==> config.mk <==
export PLATFORM = asap7
export DESIGN_NAME = i2s_tx_serializer
export DESIGN_NICKNAME = d
export VERILOG_FILES = /design/src/rtl/i2s_pkg.sv /design/src/rtl/soft_mute_ramp.sv /design/src/rtl/i2s_tx_serializer.sv
export SDC_FILE = /design/constraint.sdc
export NUM_CORES = 1
export LEC_CHECK = 0
export BUFFER_PORTS_ARGS = -buffer_cell BUFx4_ASAP7_75t_R
export CAP_MARGIN = 10
export CELL_PAD_IN_SITES_DETAIL_PLACEMENT = 0
export CELL_PAD_IN_SITES_GLOBAL_PLACEMENT = 2
export CORE_MARGIN = 3
export CORE_UTILIZATION = 40
export CORNER = BC
export DETAILED_ROUTE_END_ITERATION = 16
export HOLD_SLACK_MARGIN = 3.0
export PLACE_DENSITY = 0.91
export SETUP_SLACK_MARGIN = 30.0
export SYNTH_ARGS = -nofsm -noshare
export SYNTH_HDL_FRONTEND = slang
export SYNTH_SLANG_ARGS = --single-unit
==> constraint.sdc <==
# times in ps, capacitances in fF
create_clock -name mclk -period 530 [get_ports mclk]
set_input_delay 79.5 -clock mclk [delete_from_list [all_inputs] [get_ports mclk]]
set_output_delay 79.5 -clock mclk [all_outputs]
set_load 1 [all_outputs]
==> src/rtl/i2s_pkg.sv <==
// rtl/i2s_pkg.sv - shared constants and sample types for the I2S transmitter
package i2s_pkg;

  localparam int MCLK_PER_FRAME = 256;
  localparam int MCLK_PER_BCLK  = 4;
  localparam int SLOT_BITS      = 32;
  localparam int SAMPLE_BITS    = 16;
  localparam int GAIN_UNITY     = 256;

  typedef struct packed {
    shortint l;
    shortint r;
  } stereo_sample_t;

endpackage

==> src/rtl/soft_mute_ramp.sv <==
// rtl/soft_mute_ramp.sv - per-frame gain ramp and sample scaling for soft mute
// Gain steps toward 0 while muted and toward unity otherwise, once per step_i.
module soft_mute_ramp
  import i2s_pkg::*;
(
  input  logic           mclk_i,
  input  logic           rst_i,
  input  logic           step_i,
  input  logic           mute_i,
  input  stereo_sample_t sample_i,
  output stereo_sample_t sample_o
);

  localparam logic [8:0] GAIN_MAX = 9'(GAIN_UNITY);

  logic [8:0] gain_q, gain_d;

  always_comb begin
    gain_d = gain_q;
    if (step_i) begin
      if (mute_i) begin
        if (gain_q != 9'd0) gain_d = gain_q - 9'd1;
      end else if (gain_q != GAIN_MAX) begin
        gain_d = gain_q + 9'd1;
      end
    end
  end

  always_ff @(posedge mclk_i or posedge rst_i) begin
    if (rst_i) gain_q <= GAIN_MAX;
    else       gain_q <= gain_d;
  end

  // Pre-step gain is applied; floor shift keeps 256 exact unity and 0 exact zero.
  function automatic shortint scale(input shortint s, input logic [8:0] g);
    logic signed [25:0] p;
    p = $signed(s) * $signed({1'b0, g});
    return shortint'(p[23:8]);
  endfunction

  assign sample_o.l = scale(sample_i.l, gain_q);
  assign sample_o.r = scale(sample_i.r, gain_q);

endmodule

==> src/rtl/i2s_tx_serializer.sv <==
// rtl/i2s_tx_serializer.sv - stereo I2S transmitter, bclk/pblrc derived from mclk = 256 fs
// Hard mute by default; I2S_TX_SOFT_MUTE_EN selects the ramped soft mute.
module i2s_tx_serializer #(
  parameter int SAMPLE_BITS       = 16,
  parameter int UNDERRUN_CNT_BITS = 16
) (
  input  logic                         mclk,
  input  logic                         rst,
  input  logic [SAMPLE_BITS-1:0]       sample_l,
  input  logic [SAMPLE_BITS-1:0]       sample_r,
  input  logic                         sample_valid,
  output logic                         sample_ready,
  input  logic                         mute,
  output logic                         bclk,
  output logic                         pblrc,
  output logic                         pbdat,
  output logic [UNDERRUN_CNT_BITS-1:0] underrun_count
);

  import i2s_pkg::*;

  if (SAMPLE_BITS != i2s_pkg::SAMPLE_BITS) begin : g_bad_width
    $error("i2s_tx_serializer: SAMPLE_BITS must be 16");
  end

  localparam logic [7:0] CNT_LAST    = 8'(MCLK_PER_FRAME - 1);
  localparam int         BIT_PHASE_W = $clog2(MCLK_PER_BCLK);
  localparam int         SLOT_IDX_W  = $clog2(SLOT_BITS);

  logic [7:0]                   cnt_q, cnt_d;
  stereo_sample_t               hold_q, hold_d;
  logic [UNDERRUN_CNT_BITS-1:0] underrun_q, underrun_d;
  logic                         bclk_q, pblrc_q, pbdat_q, pbdat_d;
  logic                         latch;
  logic [SLOT_IDX_W-1:0]        slot_k;
  logic [15:0]                  word;
  logic                         bit_d;

  assign cnt_d        = cnt_q + 8'd1;
  assign latch        = (cnt_q == CNT_LAST);
  assign sample_ready = latch;

`ifdef I2S_TX_SOFT_MUTE_EN
  stereo_sample_t in_pair, scaled;

  assign in_pair.l = sample_l;
  assign in_pair.r = sample_r;

  soft_mute_ramp u_ramp (
    .mclk_i   (mclk),
    .rst_i    (rst),
    .step_i   (latch),
    .mute_i   (mute),
    .sample_i (in_pair),
    .sample_o (scaled)
  );

  always_comb begin
    hold_d = hold_q;
    if (latch && sample_valid) hold_d = scaled;
  end
`else
  always_comb begin
    hold_d = hold_q;
    if (latch) begin
      if (mute) begin
        hold_d = '0;
      end else if (sample_valid) begin
        hold_d.l = sample_l;
        hold_d.r = sample_r;
      end
    end
  end
`endif

  always_comb begin
    underrun_d = underrun_q;
    if (latch && !sample_valid && underrun_q != '1) underrun_d = underrun_q + 1'b1;
  end

  // Bit index is taken from the next count so all three pins move on one edge.
  // hold_q is safe here: it only changes on the edge that starts k = 0.
  assign slot_k = cnt_d[BIT_PHASE_W +: SLOT_IDX_W];
  assign word   = cnt_d[7] ? hold_q.r : hold_q.l;

  always_comb begin
    bit_d = 1'b0;
    if (slot_k >= 5'd1 && slot_k <= 5'd16) bit_d = word[4'(5'd16 - slot_k)];
  end

  assign pbdat_d = (cnt_d[BIT_PHASE_W-1:0] == '0) ? bit_d : pbdat_q;

  always_ff @(posedge mclk or posedge rst) begin
    if (rst) begin
      cnt_q      <= '0;
      hold_q     <= '0;
      underrun_q <= '0;
      bclk_q     <= 1'b0;
      pblrc_q    <= 1'b0;
      pbdat_q    <= 1'b0;
    end else begin
      cnt_q      <= cnt_d;
      hold_q     <= hold_d;
      underrun_q <= underrun_d;
      bclk_q     <= cnt_d[1];
      pblrc_q    <= cnt_d[7];
      pbdat_q    <= pbdat_d;
    end
  end

  assign bclk           = bclk_q;
  assign pblrc          = pblrc_q;
  assign pbdat          = pbdat_q;
  assign underrun_count = underrun_q;

endmodule

After elaboration in Yosys (flattened, before gate mapping):

Cells that the tools add are included.

* register bits after elaboration: 59
* bits in latches: 0
* memory bits (writable): 0
* ROM bits: 0
* input port bits: 36
* output and inout bits: 20
* logic and storage cells: 28
* memories: 0

* add/sub/neg operators: 3
* $mul: 0
* divide/modulo/power cells: 0
* $lt $le $gt $ge: 3
* equal/unequal tests: 2
* shifts and indexed selects: 0
* muxes and demuxes: 6
* bitwise gates (word level): 0
* reductions and logical operators: 7

Operators with widths (count)
* 2-to-1 mux 32 bit: 2
* adder 16 x 1 -> 16 bit (second input constant): 1
* 2-to-1 mux 16 bit: 1
* inequality test 16 bit (second input constant): 1
* adder 8 x 1 -> 8 bit (second input constant): 1
* equality test 8 bit (second input constant): 1
* >= comparator 5 x 1 -> 1 bit (second input constant): 1
* less-or-equal comparator 5 bit (second input constant): 1
* less-than comparator 4 x 5 -> 1 bit (second input constant): 1
* binary-select mux 1 bit (select 4 bit): 1
* subtractor 1 x 4 -> 4 bit (first input constant): 1
* logical AND 1 bit: 3
* logical NOT 2 bit: 1
* 2-to-1 mux 1 bit: 2
* AND reduction 2 bit: 1
* nonzero test 2 bit: 1
* logical NOT 1 bit: 1

Longest topological paths before layout:

Gate-level depths: netlist (run 1).

* depth in word-level cells: 5
* mapped depth: 10
* depth with buffers taken out: 8

Worst setup path before layout (run 1):

Ideal clock, no wire load.

* path kind: reg2reg
* from: register cnt_q[0]
* to: register underrun_q[10] (netlist: underrun_count[10])
* setup time: 15.2 ps
* arrival: 256.2 ps
* data required time: 514.8 ps
* slack: 258.6 ps
* stages on the path, launching flop included: 9
* buffers on the path: 0
* period minus slack after synthesis: 271.4 ps
* cell sequence: DFFASRHQNx1 -> OR4x2 -> OR3x2 -> INVx4 -> OA211x2 -> NAND3x2 -> OR3x2 -> OR5x1 -> XNOR2x1

* word-level cells in the longest chain between the ends: 3

Ends and longest elaborated chain
* from (decl): line i2s_tx_serializer.sv:30 `logic [7:0] cnt_q, cnt_d;`
* from (signal assigned): line i2s_tx_serializer.sv:102 `cnt_q <= cnt_d;`
* equality test 8 bit: line i2s_tx_serializer.sv:40 `assign latch = (cnt_q == CNT_LAST);`
* net sample_ready: line i2s_tx_serializer.sv:12 `output logic sample_ready,`
* logical AND 1 bit (2 in a row): line i2s_tx_serializer.sv:78 `if (latch && !sample_valid && underrun_q != '1) underrun_d = underrun_q + 1'b1;`
* to (signal assigned): line i2s_tx_serializer.sv:104 `underrun_q <= underrun_d;`
* to (decl): line i2s_tx_serializer.sv:32 `logic [UNDERRUN_CNT_BITS-1:0] underrun_q, underrun_d;`

The timed path passes the listed nets, and every way through them passes these cells.
A chain may end at the register's enable or synchronous reset.

Worst setup path after layout (run 1):

* from: register cnt_q[0]
* to: output sample_ready

* word-level cells in the longest chain between the ends: 1

Ends and longest elaborated chain (line)
* equality test 8 bit: i2s_tx_serializer.sv:40
* to (decl): i2s_tx_serializer.sv:12

No other way between the ends.

==> results of run 1 <==
## sequential cells by signal (all words and copies together), names as in the netlist
signal,count
hold_q,32
underrun_count,16
cnt_q,8
pbdat,1
## synthesized netlist by cell type
| cell type | number |
|---|---|
| INVx4 | 1 |
| DFFASRHQNx1 | 57 |
| BUFx2 | 11 |
| OR5x1 | 3 |
| AO221x1 | 2 |
| AOI21x1 | 1 |
| XOR2x2 | 4 |
| OR3x2 | 2 |
| NAND2x2 | 2 |
| INVx1 | 58 |
| XNOR2x1 | 4 |
| AND3x1 | 49 |
| NAND3x1 | 2 |
| OR2x2 | 1 |
| OR2x4 | 3 |
| AND2x2 | 5 |
| OA211x2 | 3 |
| OA33x2 | 2 |
| OR3x1 | 10 |
| BUFx6f | 3 |
| AOI211x1 | 14 |
| AND5x1 | 1 |
| NAND3x2 | 1 |
| INVx3 | 1 |
| XNOR2x2 | 6 |
| AO21x1 | 39 |
| TIEHIx1 | 1 |
| NOR2x1 | 1 |
| OR3x4 | 3 |
| OAI21x1 | 8 |
| OA21x2 | 4 |
| OR4x2 | 2 |
## layout make-up
class / instances / area [µm²]
Multi-Input combinational cell: 172 / 18.9
Clock buffer: 14 / 1.22
Tap cell: 76 / 2.22
Sequential cell: 57 / 21.6
Fill cell: 612 / 52.7
Inverter: 60 / 2.70
Tie cell: 57 / 2.49
Timing Repair Buffer: 56 / 5.70
## critical path, stage by stage (launching register included)
cell         delay [ps]
DFFASRHQNx1          62
OR4x2                45
OR3x2                49
INVx4                11
BUFx4                20
## routing by layer
layer,vias up,routed length [µm],GRT usage (%)
M1,1177,-,-
M2,1676,314,7.64
M3,136,442,8.06
M4,56,123,3.02
M5,8,68,2.47
M6,2,0,0
M7,-,0,0
## through the flow
| stage | std cells | hold WS [ps] | setup WS, ps | power (mW) |
|---|---|---|---|---|
| 4_1_cts | 492 | 45.1 | 215 | 0.216 |
| 6_report | 492 | 44.4 | 214 | 0.214 |
| 5_1_grt | 492 | 46.6 | 204 | 0.223 |
| 2_1_floorplan | 360 | 42.4 | 259 | 0.106 |
| 3_5_place_dp | 478 | 45.0 | 225 | 0.117 |
| 3_3_place_gp | 478 | 44.7 | 228 | 0.117 |
## where the power goes
| part | switching [mW] | internal [mW] | total (mW) |
|---|---|---|---|
| clock | 0.0543 | 0.0464 | 0.101 |
| combinational | 0.0101 | 0.00855 | 0.0187 |
| sequential | 0.000174 | 0.0947 | 0.0949 |
## cells by family after synthesis
| family | count (synthesis) | synth area share, % |
|---|---|---|
| buffers and inverters | 74 | 8.85 |
| DFF | 57 | 48.6 |
| other | 1 | 0.0984 |
| AOI/OAI and AO/OA | 73 | 18.6 |
| xor gates and xnor gates | 14 | 5.18 |
| and+or+nand+nor | 85 | 18.7 |
## worst min path at each step
stage          slack [ps]  cells past startpoint                  to
6_report               44                      1  underrun_count[13]
5_1_grt                47                      1  underrun_count[13]
4_1_cts                45                      1  underrun_count[13]
3_5_place_dp           45                      1  underrun_count[13]
3_3_place_gp           45                      1  underrun_count[13]
2_1_floorplan          42                      1  underrun_count[13]
## placed cells by master (no fill, tap or decap), drive strengths merged, types with 4 or more instances in the layout
| cell | n |
|---|---|
| XNOR2 | 10 |
| TIEHI | 57 |
| AOI211 | 14 |
| BUF | 70 |
| OA21 | 4 |
| OAI21 | 8 |
| XOR2 | 4 |
| DFFASRHQN | 57 |
| AND2 | 5 |
| OR3 | 15 |
| AO21 | 39 |
| OR2 | 4 |
| INV | 60 |
| AND3 | 49 |
==> flow_summary.yaml, run 1 <==
clock_tree:
  cts-buffers-inserted: 9
  post-cts-setup-buffer-count: 0
  clkTransAtPathRegs_ps: 20
  root_buffer: "BUFx2"
  cts.repair.resized: 0
  cts_tree: "built"
  htree_num_levels: 3
  clock-sinks: 57
  clk_path_buf_depth: 2
  insertion_delay_ps: 44
  cts_hold_buf: 0
timing:
  fin_tns_setup_ps: 0
  max_freq_mhz: 3160
  clock-skew-final_ps: 3.14
  rsz0062_at_grt: "false"
  max_slew.worst_pin.slew_ps: 228
  final.min_clock_period_ps: 316
  hold_violations: 0
  slew_headroom_pct: 28.7
  final-setup-viol-count: 0
  finalMaxSlewViolations: 0
  period_share_pct: 59.7
grt:
  grt_max_degree: 39
  grt_pass1_vias: 3103
  global_route.overflow_total: 0
  groute.usage.overall_pct: 4.29
  grt_first_pass_wirelength_um: 1540
critical_path:
  critical_path_required_ps: 451
  r2r-start: "cnt_q[0]"
  cp-end-kind: "output pin"
  worstRegToRegCells: 8
  startpoint: "cnt_q[0]"
  crit_fanout: 20
  worst-r2r-setup-slack_ps: 217
  worstPathArrival_ps: 237
  path_class: "register to output pin"
  rr_endpoint: "underrun_count[10]"
  cp-endpoint: "sample_ready"
  startpoint_type: "register"
layout:
  final_util_pct: 51.0
  diodes: 0
  drive_gt1_share_pct: 26.4
  fin_area_um2: 54.8
  area_growth_pct: 23.3
  final_nets: 449
drt:
  drt-vias-per-instance: 6.21
  detail-route-antenna-nets: 0
  vias: 3055
  wirelength_um: 948
  wl_per_cell_um: 1.93
  drt-pass1-iter-count: 4
  drtIter0Drc: 79
  drc: 0
worst_hold_path:
  hold_start: "underrun_count[13]"
  hold_class: "register to register"
floorplanning:
  ios: 56
  initial_core_util_pct: 41.4
  rows: 38
  dieArea_um2: 274
  fp.dieW_um: 16.5
  die_h_um: 16.5
  core_um2: 107
logic_synthesis:
  yosysWarnings: 1
  synthTopCellsByArea: "DFFASRHQNx1, AND3x1, AO21x1"
  synth_cell_types: 32
  ys_seq_area_share_pct: 48.6
  synth-seq-cells: 57
  netlist_instances: 304
  syn_area_per_cell_um2: 0.146
  synth_area_um2: 44.5
  synth_top_area_share_pct: 48.6
  post-synth-top-area-cell: "DFFASRHQNx1"
placed_design:
  hpwl_um: 743
  gp_congestion: 0.555
  post_dp_cell_area_um2: 53.6
  port_buffers: 55
run_status:
  run_status: "completed"
power_and_ir_drop:
  power.density_nw_per_um2: 3910
  vdd_ir_drop_max_mv: 1.43
  leakage_nw: 29.1
run:
  maxCapViolCount: 0
(Power assumes the default switching activity.)
==> run 2, diff against run 1 <==
- ABC_AREA: not set -> 1
- CORE_UTILIZATION: 40 -> 38
- PLACE_DENSITY: 0.91 -> 0.88
- clock period: 530 -> 330 ps (I/O delays scaled with it)
==> run 2 against run 1 <==
  * Via count rose by 3.8%
  * Combinational power increased to 2.8 times the previous value
  * Sequential power rose by 100%
  * First-iteration DRC count is 23% higher
  * Critical endpoint is now pbdat
  * Largest cell class is now multi-input gates
  * Largest power group unchanged
==> flow_summary.yaml, run 2 <==
power_and_ir_drop:
  p_sw_uw: 125
  leakage_nw: 32.1
  vdd_ir_drop_max_mv: 3.31
  power.density_nw_per_um2: 7850
  swShare_pct: 26.6
  p_seq_share_pct: 41.1
  p_clk_share_pct: 47.8
  p_int_uw: 345
  comb_power_share_pct: 11.1
logic_synthesis:
  ys_seq_area_share_pct: 44.4
  synth_cell_types: 26
  post-synth-top-area-cell: "DFFASRHQNx1"
  syn_area_per_cell_um2: 0.137
  yosysMostFrequentCell: "INVx1"
  synthFlopType: "DFFASRHQNx1"
  synth-seq-cells: 57
  synth_area_um2: 48.7
  ys_async_sr_fraction_pct: 100
  synth_common_cells: "INVx1, DFFASRHQNx1, AND3x1, AO21x1, NAND2x1"
  synthTopCellsByArea: "DFFASRHQNx1, AND3x1, AO21x1"
  synth_top_area_share_pct: 44.4
  yosysWarnings: 1
  netlist_instances: 354
drt:
  drt-pass1-iter-count: 3
  wirelength_um: 978
  drt-vias-per-instance: 5.75
  drc: 0
  wl_m4_um: 99
  drtIter0Drc: 97
  vias: 3171
  drt-m2-wl_um: 374
  wl_per_cell_um: 1.77
  detail-route-antenna-nets: 0
  wl_m3_um: 440
clock_tree:
  clkTransAtPathRegs_ps: 14
  insertion_delay_ps: 45
  cts.repair.resized: 0
  cts_hold_buf: 0
  post-cts-setup-buffer-count: 0
  clk_path_buf_depth: 2
  clock-sinks: 57
  cts-buffers-inserted: 9
  htree_num_levels: 3
  cts_tree: "built"
  root_buffer: "BUFx4"
floorplanning:
  core_um2: 125
  dieArea_um2: 300
  rows: 41
  ios: 56
  fp.dieW_um: 17.3
  initial_core_util_pct: 38.9
  die_h_um: 17.3
grt:
  global_route.overflow_total: 0
  grt_first_pass_wirelength_um: 1550
  grt_max_degree: 58
  grt_pass1_vias: 3021
  groute.usage.overall_pct: 4.04
layout:
  drive_gt1_share_pct: 24.9
  layout_commonest_cell: "BUFx4"
  final_util_pct: 47.9
  diodes: 0
  fin_area_um2: 59.8
  largest_reg_flops: 32
  final_cell_mix: "BUFx4, INVx1, DFFASRHQNx1, TIEHIx1, AND3x1"
  fill_cells: 705
  largest_register: "hold_q"
  area_growth_pct: 23.0
  final_nets: 500
critical_path:
  path_class: "register to register"
  crit_fanout: 12
  critPathMaxStageDelay_ps: 59
  startpoint_type: "register"
  path_cells: "NOR2x2 -> INVx1 -> NAND2x1 -> AND2x2 -> NOR2x1 -> AO21x1 -> INVx3 -> OAI21x1 -> AOI21x1 -> NOR3x1 -> OAI21x1"
  cp-end-kind: "register"
  cp_slowest_cell: "DFFASRHQNx1"
  critical_path_required_ps: 361
  path_delay_family: "simple AND/OR/NAND/NOR gates"
  cp_common_cell: "OAI21x1"
  worstPathArrival_ps: 309
  path_buf_inv: 2
timing:
  max_slew.worst_pin.slew_ps: 159
  final.min_clock_period_ps: 278
  final-setup-viol-count: 0
  period_share_pct: 84.3
  slew_headroom_pct: 50.4
  max_freq_mhz: 3590
  clock-skew-final_ps: 2.53
  hold_violations: 0
  rsz0062_at_grt: "false"
  finalMaxSlewViolations: 0
  fin_tns_setup_ps: 0
run:
  maxCapViolCount: 0
placed_design:
  port_buffers: 55
  gp_congestion: 0.533
  hpwl_um: 785
  post_dp_cell_area_um2: 58.0
run_status:
  run_status: "completed"
worst_hold_path:
  hold_class: "primary input to register"
[run 2: cell types whose count changed in the layout (fill, tap and decap cells not counted), sizes merged, moves of 7 or more]
| cell | change |
|---|---|
| AOI211 | -12 |
| INV | +10 |
| OAI21 | +7 |
| AND3 | -8 |
| NOR2 | +20 |
| NAND2 | +36 |
| XNOR2 | -10 |
| AOI21 | +25 |
| OR3 | -15 |
[run 2: final timing paths]
kind,slack (ps),end,from,depth (start not counted)
min in group asynchronous,37,underrun_count[4],rst,3
worst max register to register,52,pbdat,cnt_q[1],11
max in group asynchronous,243,cnt_q[7],rst,3
worst min-delay path,30,hold_q[30],sample_l[14],3
worst min register to register,39,underrun_count[8],underrun_count[8],1
worst max-delay path,52,pbdat,cnt_q[1],11
[run 2: final cells by class]
class | count | area, µm² | share of cell area, %
Clock buffer | 15 | 1.78 | 2.97
Multi-Input combinational cell | 211 | 22.3 | 37.3
Clock inverter | 1 | 0.0729 | 0.122
Inverter | 69 | 3.16 | 5.29
Tap cell | 82 | 2.39 | 4.00
Sequential cell | 57 | 21.6 | 36.1
Tie cell | 57 | 2.49 | 4.17
Timing Repair Buffer | 59 | 6.02 | 10.1
[run 2: cell families (layout without fill, tap and decap cells)]
group	count (synthesis)	after routing	share of synthesized area [%]
DFF	57	57	44.4
xor gates and xnor gates	7	7	2.31
buffers and inverters	85	144	9.65
other	1	57	0.0899
and+or+nand+nor	115	115	24.0
AOI/OAI and AO/OA	89	89	19.5
[run 2: power groups by stage]
| stage | Clock [mW] | Sequential (mW) | Combinational (mW) |
|---|---|---|---|
| global route | 0.236 | 0.193 | 0.0557 |
| global placement | 0 | 0.197 | 0.0524 |
| finish | 0.225 | 0.193 | 0.0523 |
| CTS | 0.228 | 0.193 | 0.0527 |
| detailed placement | 0 | 0.198 | 0.0526 |
| floorplan | 0 | 0.197 | 0.0327 |
[run 2: layer usage]
| metal | vias up | part of all wire [%] | GRT usage (%) |
|---|---|---|---|
| M7 | - | 0 | 0 |
| M5 | 2 | 6.5 | 2.13 |
| M6 | 0 | 0 | 0 |
| M2 | 1701 | 38 | 8.40 |
| M4 | 45 | 10 | 1.98 |
| M1 | 1283 | - | - |
| M3 | 140 | 45 | 7.40 |
[run 2: worst reg2reg max path, stage delays in order, from the launching register on]
cell and delay [ps]:
DFFASRHQNx1 59, NOR2x2 18, INVx1 17, NAND2x1 10
AND2x2 33, NOR2x1 25, AO21x1 36, INVx3 19
OAI21x1 12, AOI21x1 11, NOR3x1 13, OAI21x1 11
[run 2: per-stage QoR]
stage | total power, mW | cells | hold slack [ps] | worst slack (ps)
2_1_floorplan | 0.230 | 410 | 37.1 | 92.5
3_3_place_gp | 0.250 | 535 | 38.4 | 60.2
3_5_place_dp | 0.250 | 535 | 38.9 | 54.6
4_1_cts | 0.474 | 551 | 29.1 | 51.8
5_1_grt | 0.485 | 551 | 28.3 | 39.8
6_report | 0.470 | 551 | 30.3 | 51.7
